**src/rtl/fetch_pkg.sv**
```systemverilog
// Shared types and constants for the instruction prefetch queue.
package fetch_pkg;

   typedef struct packed {
      logic [31:0] inst;
      logic [31:0] pc4;
   } fq_entry_t;

   localparam logic [31:0] NOP_INST = 32'h0000_0000;
   localparam logic [31:0] PC_STEP  = 32'd4;

   // Sequential fetch address; wraps modulo 2^32.
   function automatic logic [31:0] pc_next(input logic [31:0] pc);
      return pc + PC_STEP;
   endfunction

endpackage

```
**src/rtl/fetch_queue_if.sv**
```systemverilog
// Instruction-memory request/response port and the IF/ID-facing queue head port.
// Handshake: the head transfers on a clock edge where out_valid && out_ready; out_valid
// never waits on out_ready. imem_req is a one-cycle pulse; imem_rvalid answers it later.
interface fetch_queue_if;
   logic        imem_req;
   logic [31:0] imem_addr;
   logic        imem_rvalid;
   logic [31:0] imem_rdata;
   logic        out_valid;
   logic [31:0] out_inst;
   logic [31:0] out_pc4;
   logic        out_ready;

   modport master (
      output imem_req, imem_addr, out_valid, out_inst, out_pc4,
      input  imem_rvalid, imem_rdata, out_ready
   );

   modport slave (
      input  imem_req, imem_addr, out_valid, out_inst, out_pc4,
      output imem_rvalid, imem_rdata, out_ready
   );
endinterface

```
**src/rtl/fetch_fifo_mem.sv**
```systemverilog
// Entry storage and read/write pointers for the fetch queue; occupancy is tracked by the owner.
module fetch_fifo_mem
   import fetch_pkg::*;
#(
   parameter int DEPTH = 4
) (
   input  logic      clk,
   input  logic      rst,
   input  logic      clear,
   input  logic      wr_en,
   input  fq_entry_t wr_data,
   input  logic      rd_en,
   output fq_entry_t rd_data
);

   localparam int PW = $clog2(DEPTH);

   fq_entry_t         mem_q [DEPTH];
   logic [PW-1:0]     wr_ptr_q, wr_ptr_d;
   logic [PW-1:0]     rd_ptr_q, rd_ptr_d;

   // DEPTH is a power of two, so the pointers wrap by plain overflow.
   always_comb begin
      wr_ptr_d = wr_ptr_q;
      rd_ptr_d = rd_ptr_q;
      if (clear) begin
         wr_ptr_d = '0;
         rd_ptr_d = '0;
      end else begin
         if (wr_en) wr_ptr_d = wr_ptr_q + PW'(1);
         if (rd_en) rd_ptr_d = rd_ptr_q + PW'(1);
      end
   end

   always_ff @(posedge clk) begin
      if (rst) begin
         wr_ptr_q <= '0;
         rd_ptr_q <= '0;
      end else begin
         wr_ptr_q <= wr_ptr_d;
         rd_ptr_q <= rd_ptr_d;
      end
   end

   always_ff @(posedge clk) begin
      if (wr_en && !clear) mem_q[wr_ptr_q] <= wr_data;
   end

   assign rd_data = mem_q[rd_ptr_q];

endmodule

```
**src/rtl/fetch_queue.sv**
```systemverilog
// Instruction prefetch queue feeding IF/ID from a variable-latency instruction memory.
// Optional same-cycle response bypass when the queue is empty: define FETCHQ_BYPASS_EN.
module fetch_queue
   import fetch_pkg::*;
#(
   parameter int          DEPTH    = 4,
   parameter logic [31:0] RESET_PC = 32'h0000_0000
) (
   input  logic                   clk,
   input  logic                   rst,
   input  logic                   redirect,
   input  logic [31:0]            redirect_pc,
   fetch_queue_if.master          bus,
   output logic [$clog2(DEPTH):0] count
);

   localparam int             CW   = $clog2(DEPTH) + 1;
   localparam logic [CW-1:0] FULL = CW'(DEPTH);

   logic [31:0]   fetch_pc_q, fetch_pc_d;
   logic [31:0]   req_pc_q, req_pc_d;
   logic          outstanding_q, outstanding_d;
   logic          discard_q, discard_d;
   logic [CW-1:0] count_q, count_d;

   logic          resp, issue, enq, deq, bypass, head_valid;
   fq_entry_t     resp_entry, head_entry;

   fetch_fifo_mem #(.DEPTH(DEPTH)) u_fifo (
      .clk     (clk),
      .rst     (rst),
      .clear   (redirect),
      .wr_en   (enq),
      .wr_data (resp_entry),
      .rd_en   (deq),
      .rd_data (head_entry)
   );

   always_comb begin
      resp            = bus.imem_rvalid && outstanding_q;
      head_valid      = (count_q != '0);
      issue           = !redirect && !outstanding_q && (count_q < FULL);
      resp_entry.inst = bus.imem_rdata;
      resp_entry.pc4  = pc_next(req_pc_q);
      bypass          = 1'b0;
`ifdef FETCHQ_BYPASS_EN
      bypass          = !head_valid && !discard_q && !redirect && resp;
`endif
      // A bypassed word taken by IF/ID in the same cycle never occupies a slot.
      enq             = resp && !discard_q && !redirect && !(bypass && bus.out_ready);
      deq             = head_valid && bus.out_ready && !redirect;

      bus.imem_req    = issue && !rst;
      bus.imem_addr   = fetch_pc_q;
      bus.out_valid   = head_valid || bypass;
      bus.out_inst    = NOP_INST;
      bus.out_pc4     = '0;
      if (head_valid) begin
         bus.out_inst = head_entry.inst;
         bus.out_pc4  = head_entry.pc4;
      end else if (bypass) begin
         bus.out_inst = resp_entry.inst;
         bus.out_pc4  = resp_entry.pc4;
      end
   end

   always_comb begin
      fetch_pc_d    = fetch_pc_q;
      req_pc_d      = req_pc_q;
      outstanding_d = outstanding_q;
      discard_d     = discard_q;
      count_d       = count_q + CW'(enq) - CW'(deq);
      if (resp) outstanding_d = 1'b0;
      if (redirect) begin
         fetch_pc_d = redirect_pc;
         count_d    = '0;
         // Only a request still in flight needs its eventual word thrown away.
         discard_d  = outstanding_q && !bus.imem_rvalid;
      end else begin
         if (resp) discard_d = 1'b0;
         if (issue) begin
            outstanding_d = 1'b1;
            req_pc_d      = fetch_pc_q;
            fetch_pc_d    = pc_next(fetch_pc_q);
         end
      end
   end

   always_ff @(posedge clk) begin
      if (rst) begin
         fetch_pc_q    <= RESET_PC;
         req_pc_q      <= RESET_PC;
         outstanding_q <= 1'b0;
         discard_q     <= 1'b0;
         count_q       <= '0;
      end else begin
         fetch_pc_q    <= fetch_pc_d;
         req_pc_q      <= req_pc_d;
         outstanding_q <= outstanding_d;
         discard_q     <= discard_d;
         count_q       <= count_d;
      end
   end

   assign count = count_q;

endmodule

```
**src/flat_wrapper.sv**
```systemverilog
// flat-port wrapper written by rule: the top's interface ports become plain ports
module fetch_queue_flat import fetch_pkg::*;
#(
   parameter int          DEPTH    = 4,
   parameter logic [31:0] RESET_PC = 32'h0000_0000
)
  (clk, rst, redirect, redirect_pc, count, bus_imem_req, bus_imem_addr, bus_out_valid, bus_out_inst, bus_out_pc4, bus_imem_rvalid, bus_imem_rdata, bus_out_ready);
  fetch_queue_if bus_i ();
  input  logic clk;
  input  logic rst;
  input  logic redirect;
  input  logic [31:0] redirect_pc;
  output logic [$clog2(DEPTH):0] count;
  output wire logic [$bits(bus_i.imem_req)-1:0] bus_imem_req;
  output wire logic [$bits(bus_i.imem_addr)-1:0] bus_imem_addr;
  output wire logic [$bits(bus_i.out_valid)-1:0] bus_out_valid;
  output wire logic [$bits(bus_i.out_inst)-1:0] bus_out_inst;
  output wire logic [$bits(bus_i.out_pc4)-1:0] bus_out_pc4;
  input wire logic [$bits(bus_i.imem_rvalid)-1:0] bus_imem_rvalid;
  input wire logic [$bits(bus_i.imem_rdata)-1:0] bus_imem_rdata;
  input wire logic [$bits(bus_i.out_ready)-1:0] bus_out_ready;
  assign bus_imem_req = bus_i.imem_req;
  assign bus_imem_addr = bus_i.imem_addr;
  assign bus_out_valid = bus_i.out_valid;
  assign bus_out_inst = bus_i.out_inst;
  assign bus_out_pc4 = bus_i.out_pc4;
  assign bus_i.imem_rvalid = bus_imem_rvalid;
  assign bus_i.imem_rdata = bus_imem_rdata;
  assign bus_i.out_ready = bus_out_ready;
  fetch_queue #(.DEPTH(DEPTH), .RESET_PC(RESET_PC)) u_core (.clk(clk), .rst(rst), .redirect(redirect), .redirect_pc(redirect_pc), .bus(bus_i), .count(count));
endmodule
```
**config.mk**
```make
export PLATFORM = asap7
export DESIGN_NAME = fetch_queue_flat
export DESIGN_NICKNAME = d
export VERILOG_FILES = /design/src/rtl/fetch_pkg.sv /design/src/rtl/fetch_queue_if.sv /design/src/rtl/fetch_fifo_mem.sv /design/src/rtl/fetch_queue.sv /design/src/flat_wrapper.sv
export SDC_FILE = /design/constraint.sdc
export NUM_CORES = 1
export LEC_CHECK = 0
export BUFFER_PORTS_ARGS = -buffer_cell BUFx2_ASAP7_75t_R
export CAP_MARGIN = 5
export CORE_MARGIN = 1
export CORE_UTILIZATION = 61
export CORNER = WC
export CTS_BUF_LIST = BUFx4_ASAP7_75t_R BUFx8_ASAP7_75t_R
export CTS_CLUSTER_DIAMETER = 25
export DETAILED_ROUTE_END_ITERATION = 12
export PLACE_DENSITY = 0.83
export SETUP_SLACK_MARGIN = 30.0
export SYNTH_ARGS = -nofsm -noshare
export SYNTH_HDL_FRONTEND = slang
export SYNTH_SLANG_ARGS = --single-unit
```
**constraint.sdc**
```tcl
# times in ps, capacitances in fF
create_clock -name clk -period 730 [get_ports clk]
set_input_delay 219 -clock clk [delete_from_list [all_inputs] [get_ports clk]]
set_output_delay 219 -clock clk [all_outputs]
set_load 1 [all_outputs]
```
==> results of run 1 <==
-- layer usage --
layer | wire [um] | track usage | vias up | part of all wire
M2 | 1791 | 0.2913 | 9020 | 0.37
M4 | 652 | 0.03530 | 136 | 0.13
M7 | 0 | 0 | - | 0
M5 | 106 | 0.02124 | 0 | 0.022
M3 | 2327 | 0.2452 | 1121 | 0.48
M6 | 0 | 0 | 0 | 0
M1 | - | - | 6530 | -
-- what timing repair did --
action | CTS | global route
endpoints found under the setup margin | 65 | 65
resized for setup | 53 | 23
gates cloned | 5 | 6
endpoints found under the hold margin | 0 | 0
setup buffers | 12 | 4
pin swaps | 0 | 4
-- Yosys cell counts --
cell type / instances / area, um2
OR4x2: 9 / 1.050
NOR3x1: 3 / 0.4811
AND5x1: 1 / 0.1166
AND4x1: 3 / 0.3062
INVx1: 188 / 8.223
OR2x4: 2 / 0.2333
AND2x2: 109 / 9.535
NAND3x1: 1 / 0.1604
AO32x1: 5 / 0.5832
BUFx6f: 3 / 0.4374
OR5x1: 12 / 1.400
DFFHQNx1: 331 / 96.52
OA21x2: 106 / 10.82
AND3x1: 53 / 4.636
OR5x2: 1 / 0.1312
OR4x1: 27 / 2.756
NAND2x1: 183 / 16.01
XOR2x2: 21 / 3.368
BUFx2: 179 / 13.05
OA211x2: 162 / 18.90
AO31x2: 9 / 2.100
OR2x2: 13 / 1.137
AO22x1: 6 / 0.7873
NOR2x1: 133 / 11.63
AOI21x1: 10 / 1.166
OAI21x1: 11 / 1.283
AO221x1: 5 / 0.7290
AO21x1: 244 / 21.35
XNOR2x2: 12 / 1.925
OR3x1: 51 / 4.461
OA22x2: 1 / 0.1458
AOI22x1: 1 / 0.1458
-- path summary, 6_finish.rpt --
check	startpoint	end	slack, ps	depth (start not counted)
worst max register to register	u_core.req_pc_q[2]	u_core.u_fifo.mem_q[2][23]	151	5
worst max-delay path	flop	bus_out_inst[10]	18	5
worst min-delay path	u_core.u_fifo.mem_q[0][1]	u_core.u_fifo.mem_q[0][1]	82	1
worst min register to register	u_core.u_fifo.mem_q[0][1]	u_core.u_fifo.mem_q[0][1]	82	1
-- power by group --
| group | switching, mW | leakage, nW | internal, mW |
|---|---|---|---|
| sequential | 0.0337 | 936 | 0.484 |
| combinational | 0.0554 | 2470 | 0.0954 |
| clock | 0.144 | 174 | 0.189 |
-- state kept, by name, summed over array words and instances (netlist names), named ones only --
| register | count |
|---|---|
| u_core.discard_q | 1 |
| u_core.bus.imem_addr | 32 |
| u_core.req_pc_q | 32 |
| u_core.outstanding_q | 1 |
| u_core.u_fifo.rd_ptr_q | 2 |
| u_core.u_fifo.mem_q | 256 |
| u_core.u_fifo.wr_ptr_q | 2 |
| u_core.count | 3 |
-- cells by family after synthesis --
group | share of synthesized area
buffers and inverters | 0.09216
xor gates and xnor gates | 0.02247
AOI/OAI and AO/OA | 0.2462
DFF | 0.4097
and+or+nand+nor | 0.2294
-- critical path, cell delays in order (launching register included) --
cell,delay [ps]
DFFHQNx3,122
BUFx6f,46
BUFx10,48
OA211x2,58
OA21x2,39
BUFx2,31
-- placed cells by master (no fill, tap or decap), types with 10 or more instances in the layout --
cell type / n
DFFHQNx1: 329
AO21x1: 244
INVx1: 184
NAND2x1: 181
BUFx2: 180
OA211x2: 162
NOR2x1: 133
AND2x2: 109
OA21x2: 106
AND3x1: 52
OR3x1: 51
BUFx8: 42
OR4x1: 27
BUFx6f: 24
BUFx4: 23
XOR2x2: 21
BUFx3: 16
OR2x2: 13
XNOR2x2: 12
OR5x1: 12
OAI21x1: 11
AOI21x1: 10
-- final cells by class --
| cell class | count | share of cell area |
|---|---|---|
| clock inverter | 4 | 0.001071 |
| timing repair buffer | 240 | 0.08600 |
| multi-input combinational | 1194 | 0.4544 |
| clock buffer | 63 | 0.03612 |
| sequential | 331 | 0.3732 |
| tap | 144 | 0.01623 |
| inverter | 188 | 0.03235 |
| timing repair inverter | 2 | 0.0005635 |
==> flow_summary.yaml, run 1 <==
outcome:
  outcome: "finished, final reports clean"
pwr:
  vdd_drop_max_mv: 1.568
  power.leakage_nw: 3580
  p_total_mw: 1.005
  power_density_nw_per_um2: 3883
sta:
  finalSetupViolations: 0
  slew_violations: 0
  worstMarginPinSlew_ps: 242.3
  finalCritPeriodShare: 0.9758
  period_needed_ps: 712.3
  slew_headroom: 0.2429
  tns_ps: 0
  setup_ws_ps: 17.68
  fmax_mhz: 1404
  fin_skew_ps: 10.09
  holdWs_ps: 81.93
  hold_violations: 0
  grt_setup_unrepaired: "yes"
worst_setup_path:
  critPathRequiredTime_ps: 511
  startpoint_type: "flop"
  path_class: "flop to output pin"
  end_kind: "output pin"
  cp_max_fo: 30
  cp_data_arrival_time_ps: 493
detailed_routing:
  vias: 16810
  vias_per_cell: 7.759
  drt-pass1-iter-count: 4
  wirelength_mm: 4.877
  wire_per_inst_um: 2.252
  drt_iter0_drc: 313
  drtAntennaViolNets: 0
  drc: 0
layout:
  finalNonFillerCells: 2166
  final_layout_size_suffix_gt1_frac: 0.3773
  fill_cells: 1899
  postLayoutCoreUtil: 0.6789
  area_growth_pct: 9.829
  final_cell_area_um2: 258.7
  area.sequential_um2: 96.56
  multi_input_area_um2: 117.6
  antenna_cells: 0
  nets: 2067
cts:
  htreeDepth: 2
  cts_tree: "done"
  cts_num_sinks: 331
  cts_made_buffers: 41
  clock_latency_ps: 141
  cts-root-buf: "BUFx4"
  max-clock-path-buffers: 3
  hold_buffers: 0
  path_clk_slew_ps: 23
grt:
  overflow: 0
  grt_pass1_vias: 15090
  grt.total_usage: 0.1217
  grt_pass1_wl_mm: 7.469
  grt_max_degree: 65
floorplanning:
  core_um2: 381.1
  die_w_um: 21.65
  row_count: 72
  start_util: 0.6182
  die_area_um2: 468.8
  die_h_um: 21.65
  pin_count: 170
synth:
  yosysWarnings: 1
  synth_nets: 1964
  syn-mean-instance-area_um2: 0.1243
  ys_seq_area_frac: 0.4097
  yosys_register_bits: 331
  ys_types: 32
  syn_inst: 1895
  netlist_area_um2: 235.6
run:
  maxCapViolCount: 0
placed_design:
  postPlaceCellArea_um2: 243.6
  dp_cells: 2072
  dp_hpwl_mm: 3.098
  port_buffers: 169
  gp_congestion: 0.5690
  place_ws_ps: 42.60
min_path:
  min_path_type: "flop to flop"
Note: power is estimated with default switching activity, not from simulation.
==> run 2, diff against run 1 <==
--- a/config.mk
+++ b/config.mk
@@ -7,14 +7,17 @@
 export LEC_CHECK = 0
 export BUFFER_PORTS_ARGS = -buffer_cell BUFx2_ASAP7_75t_R
 export CAP_MARGIN = 5
+export CORE_ASPECT_RATIO = 0.7
 export CORE_MARGIN = 1
-export CORE_UTILIZATION = 61
+export CORE_UTILIZATION = 62
 export CORNER = WC
 export CTS_BUF_LIST = BUFx4_ASAP7_75t_R BUFx8_ASAP7_75t_R
 export CTS_CLUSTER_DIAMETER = 25
 export DETAILED_ROUTE_END_ITERATION = 12
-export PLACE_DENSITY = 0.83
+export PLACE_DENSITY = 0.84
 export SETUP_SLACK_MARGIN = 30.0
 export SYNTH_ARGS = -nofsm -noshare
 export SYNTH_HDL_FRONTEND = slang
+export SYNTH_HIERARCHICAL = 1
+export SYNTH_MINIMUM_KEEP_SIZE = 0
 export SYNTH_SLANG_ARGS = --single-unit
==> flow_summary.yaml, run 2 <==
layout:
  nets: 2215
  largest_reg_flops: 256
  final_cell_mix: "DFFHQNx1 (327), INVx1 (318), AO21x1 (240)"
  area_growth_pct: 5.802
  final_cell_area_um2: 270.7
  final_common_cell: "DFFHQNx1"
  final_layout_size_suffix_gt1_frac: 0.3309
  antenna_cells: 0
  regMostFlops: "u_core/u_fifo/mem_q"
  fill_cells: 1960
  finalNonFillerCells: 2300
sta:
  fmax_mhz: 1404
  finalCritPeriodShare: 0.9758
  tns_ps: 0
  finalSetupViolations: 0
  grt_setup_unrepaired: "yes"
  period_needed_ps: 712.3
  worstMarginPinSlew_ps: 280.1
  slew_violations: 0
  slew_headroom: 0.1248
  hold_violations: 0
  fin_skew_ps: 8.842
detailed_routing:
  highest_layer: "M5"
  wl_m4_um: 823
  drt-pass1-iter-count: 4
  vias_per_cell: 8.610
  route.m3.wl_mm: 2.706
  m2Wirelength_mm: 2.050
  drt_iter0_drc: 647
  drtAntennaViolNets: 0
  wirelength_mm: 5.771
  wire_per_inst_um: 2.509
  vias: 19800
  drc: 0
synth:
  async_flop_share: 0
  netlist_area_um2: 255.8
  ys_top_cells_by_area: "DFFHQNx1 (38%), AND5x1 (8.8%), AO21x1 (8.2%), BUFx2 (6.1%), INVx1 (5.5%)"
  yosys.area.top_type: "DFFHQNx1"
  yosysMostFrequentCell: "DFFHQNx1"
  synth_commonest_cells: "DFFHQNx1 (331), INVx1 (321), AO21x1 (240), BUFx2 (213), AND5x1 (193)"
  yosys_register_bits: 331
  syn_inst: 2140
  synth_top_area_share: 0.3773
  ys_types: 33
  yosysWarnings: 34
  ys_seq_area_frac: 0.3773
  syn-mean-instance-area_um2: 0.1195
  synth_nets: 2210
  synthFlopType: "DFFHQNx1"
floorplanning:
  pin_count: 170
  die_area_um2: 499.2
  core_um2: 405.9
  die_h_um: 19.00
  row_count: 62
  die_w_um: 26.28
  start_util: 0.6303
cts:
  clock_latency_ps: 119
  htreeDepth: 2
  hold_buffers: 0
  cts_made_buffers: 40
  cts-root-buf: "BUFx8"
  cts_num_sinks: 331
  cts_tree: "done"
  max-clock-path-buffers: 3
  path_clk_slew_ps: 23
min_path:
  hp-start: "u_core/u_fifo/mem_q[0][46]"
  min_to: "u_core/u_fifo/mem_q[0][46]"
  min_path_type: "flop to flop"
  holdPathStages: 1
run:
  maxCapViolCount: 0
grt:
  grt_max_degree: 130
  grt_pass1_vias: 17950
  overflow: 0
  grt_pass1_wl_mm: 8.933
  grt.total_usage: 0.1327
pwr:
  vdd_drop_max_mv: 1.965
  power.leakage_nw: 3740
  power_density_nw_per_um2: 3588
worst_setup_path:
  critPathRequiredTime_ps: 511
  reg2reg_from: "u_core/req_pc_q[11]"
  startpoint_type: "flop"
  cp_data_arrival_time_ps: 493
  cp_max_fo: 17
  regToRegEndpoint: "u_core/u_fifo/mem_q[3][31]"
  end_kind: "output pin"
  reg2regPathDepth: 7
  reg2reg_setup_slack_ps: 103
  path_class: "flop to output pin"
outcome:
  outcome: "finished, final reports clean"
placed_design:
  dp_hpwl_mm: 3.352
  postPlaceCellArea_um2: 255.9
  gp_congestion: 0.5563
  dp_cells: 2212
  port_buffers: 169
run 2: cell types whose count changed in the layout (fill, tap and decap cells not counted), moves of 11 or more:
cell,delta
AO21x2,+89
AND2x2,-20
OR5x1,+62
XNOR2x2,+21
NAND2x1,-96
BUFx4,-11
NOR2x1,-54
OA21x2,-25
AND3x1,-39
AND5x1,+192
BUFx6f,-18
INVx1,+134
OA211x2,-60
XOR2x2,-18
run 2: how the worst max path moves through the flow:
| stage | start | end | slack [ps] | depth (start not counted) |
|---|---|---|---|---|
| floorplan | redirect | u_core/count[2] | 116 | 8 |
| global placement | redirect | u_core/u_fifo/mem_q[2][38] | 71 | 7 |
| detailed placement | redirect | u_core/u_fifo/mem_q[2][39] | 68 | 7 |
| CTS | flop | bus_out_pc4[0] | 21 | 6 |
| global route | flop | bus_out_pc4[1] | 4 | 7 |
| finish | flop | bus_out_pc4[1] | 18 | 7 |
run 2: metrics by stage:
stage	worst slack, ps	hold slack, ps	power, mW	util
floorplan	115.9	76.01	0.6019	-
global placement	71.34	78.10	0.6181	0.6305
detailed placement	67.93	78.76	0.6196	0.6305
CTS	20.91	79.03	0.9692	0.6635
global route	4.399	82.54	0.9923	0.6669
finish	17.66	79.15	0.9711	0.6669
run 2: critical path: stages (launching register included):
cell,delay [ps]
DFFHQNx3,105
BUFx6f,45
BUFx12f,40
NAND2x1,16
OA211x2,53
AO21x1,42
AND2x2,36
BUFx2,30
run 2: area by class of cell:
type | count | area, um2 | share of cell area
sequential | 331 | 96.64 | 0.3570
timing repair inverter | 1 | 0.08748 | 0.0003232
clock buffer | 63 | 10.15 | 0.03749
tap | 124 | 3.616 | 0.01336
clock inverter | 10 | 0.8894 | 0.003286
inverter | 325 | 14.48 | 0.05349
timing repair buffer | 225 | 19.71 | 0.07283
multi-input combinational | 1221 | 125.1 | 0.4622
run 2: per-layer routing:
metal / GRT usage / vias up
M4: 0.03531 / 222
M5: 0.03033 / 0
M1: - / 7468
M3: 0.2583 / 1718
M2: 0.3249 / 10400
M6: 0 / 0
M7: 0 / -
run 2: kinds of logic after synthesis:
kind of cell | Yosys count | synth area share
xor gates and xnor gates | 37 | 0.02325
buffers and inverters | 588 | 0.1342
adders and majority gates | 1 | 0.0007979
and+or+nand+nor | 630 | 0.2486
DFF | 331 | 0.3773
AOI/OAI and AO/OA | 553 | 0.2158
run 2: power breakdown:
group | switching [mW] | internal [mW]
Sequential | 0.0127 | 0.466
Combinational | 0.0612 | 0.0640
Clock | 0.153 | 0.211
run 2: repair_timing:
action | in CTS | in global routing
setup endpoints to repair | 64 | 64
setup buffers | 5 | 1
resized for setup | 30 | 14
cloned | 4 | 5
==> run 3, diff against run 2 <==
--- a/config.mk
+++ b/config.mk
@@ -15,6 +15,7 @@
 export CTS_CLUSTER_DIAMETER = 25
 export DETAILED_ROUTE_END_ITERATION = 12
 export PLACE_DENSITY = 0.84
+export REMOVE_ABC_BUFFERS = 1
 export SETUP_SLACK_MARGIN = 30.0
 export SYNTH_ARGS = -nofsm -noshare
 export SYNTH_HDL_FRONTEND = slang
==> flow_summary.yaml, run 3 (synthesis gave the netlist of run 2 again) <==
outcome:
  outcome: "complete, but fails checks"
  violations: "negative setup slack"
floorplanning:
  die_h_um: 19.00
  row_count: 62
  die_area_um2: 499.2
  pin_count: 170
  core_um2: 405.9
  die_w_um: 26.28
  start_util: 0.6303
layout:
  area_growth_pct: 7.962
  antenna_cells: 0
  nets: 2237
  final_common_cell: "DFFHQNx1"
  regMostFlops: "u_core/u_fifo/mem_q"
  largest_reg_flops: 256
  final_cell_area_um2: 276.2
  final_cell_mix: "DFFHQNx1 (327), INVx1 (318), AO21x1 (240)"
  postLayoutCoreUtil: 0.6805
  final_layout_size_suffix_gt1_frac: 0.3370
worst_setup_path:
  startpoint_type: "flop"
  critPathRequiredTime_ps: 511
  end_kind: "output pin"
  path_class: "flop to output pin"
  cp_data_arrival_time_ps: 512
  reg2reg_from: "u_core/req_pc_q[2]"
  reg2regPathDepth: 8
  reg2reg_setup_slack_ps: 90
  cp_max_fo: 7
  regToRegEndpoint: "u_core/u_fifo/mem_q[3][13]"
detailed_routing:
  vias: 20290
  route.m3.wl_mm: 2.905
  highest_layer: "M5"
  wire_per_inst_um: 2.651
  drtAntennaViolNets: 0
  wirelength_mm: 6.143
  drt-pass1-iter-count: 4
  vias_per_cell: 8.758
  drt_iter0_drc: 668
  m2Wirelength_mm: 2.155
  drc: 0
  wl_m4_um: 906
sta:
  fmax_mhz: 1368
  setup_ws_ps: -1.161
  holdWs_ps: 79.72
  slew_headroom: 0.1519
  tns_ps: -1.161
  hold_violations: 0
  slew_violations: 0
  finalCritPeriodShare: 1.002
  grt_setup_unrepaired: "yes"
  worstMarginPinSlew_ps: 271.4
  finalSetupViolations: 1
  fin_skew_ps: 7.424
  period_needed_ps: 731.2
grt:
  grt_max_degree: 131
  overflow: 0
  grt.total_usage: 0.1420
  grt_pass1_vias: 18260
  grt_pass1_wl_mm: 9.452
cts:
  cts_num_sinks: 331
  htreeDepth: 2
  path_clk_slew_ps: 23
  cts-root-buf: "BUFx8"
  max-clock-path-buffers: 3
  hold_buffers: 0
  cts_tree: "done"
  clock_latency_ps: 119
  cts_made_buffers: 40
run:
  maxCapViolCount: 0
placed_design:
  gp_congestion: 0.5563
  port_buffers: 169
  place_ws_ps: 89.12
  postPlaceCellArea_um2: 256.1
  dp_hpwl_mm: 3.414
min_path:
  holdPathStages: 1
  min_path_type: "flop to flop"
  hp-start: "u_core/u_fifo/mem_q[0][46]"
  min_to: "u_core/u_fifo/mem_q[0][46]"
pwr:
  power_density_nw_per_um2: 3519
  power.leakage_nw: 3968
  vdd_drop_max_mv: 1.756
run 3: changes by cell type in the layout (fill, tap and decap cells not counted), sizes merged:
cell | before | now
CKINVDC | 1 | 0
BUF | 288 | 313
INV | 335 | 328
run 3: per-stage QoR:
stage | cells | power [mW]
2_1_floorplan | 1877 | 0.5898
3_3_place_gp | 2213 | 0.6187
3_5_place_dp | 2213 | 0.6205
4_1_cts | 2317 | 0.9676
5_1_grt | 2317 | 0.9912
6_report | 2317 | 0.9718
run 3: power by group:
part	switching [mW]	internal [mW]	total, mW
registers	0.0132	0.466	0.480
clock network	0.150	0.212	0.362
logic	0.0626	0.0641	0.130
run 3: critical path: stages (launching register included):
cell,delay (ps)
DFFHQNx3,121
BUFx6f,45
BUFx12f,32
BUFx16f,32
OA211x2,48
AO21x1,45
AND2x2,39
BUFx3,29
run 3: layout make-up:
| cell class | instances | area (um2) |
|---|---|---|
| multi-input cells | 1221 | 125.2 |
| clock buffers | 65 | 10.35 |
| fillers | 1999 | 129.7 |
| flip-flops and latches | 331 | 96.64 |
| clock inverters | 3 | 0.2041 |
| repair buffers | 248 | 25.78 |
| well taps | 124 | 3.616 |
| inverters | 325 | 14.46 |
run 3: layer usage:
layer / global-route usage / vias up
M7: 0 / -
M6: 0 / 0
M5: 0.02718 / 0
M4: 0.03065 / 236
M3: 0.2819 / 1970
M2: 0.3524 / 10580
M1: - / 7508
run 3: what timing repair did:
item / 4_1_cts / 5_1_grt
pin swaps: 24 / 2
cloned: 23 / 0
gates resized for setup: 128 / 26
setup endpoints to repair: 64 / 64
setup buffers: 13 / 0
run 3: worst max-delay path by stage:
stage / startpoint / end / slack [ps] / cells after the start
floorplan: flop / bus_out_inst[0] / -1163 / 3
global placement: redirect / u_core/u_fifo/mem_q[1][16] / 92 / 5
detailed placement: redirect / u_core/u_fifo/mem_q[2][21] / 89 / 5
CTS: flop / bus_out_inst[26] / 4 / 8
global route: flop / bus_out_pc4[25] / -12 / 7
finish: flop / bus_out_pc4[25] / -1 / 7
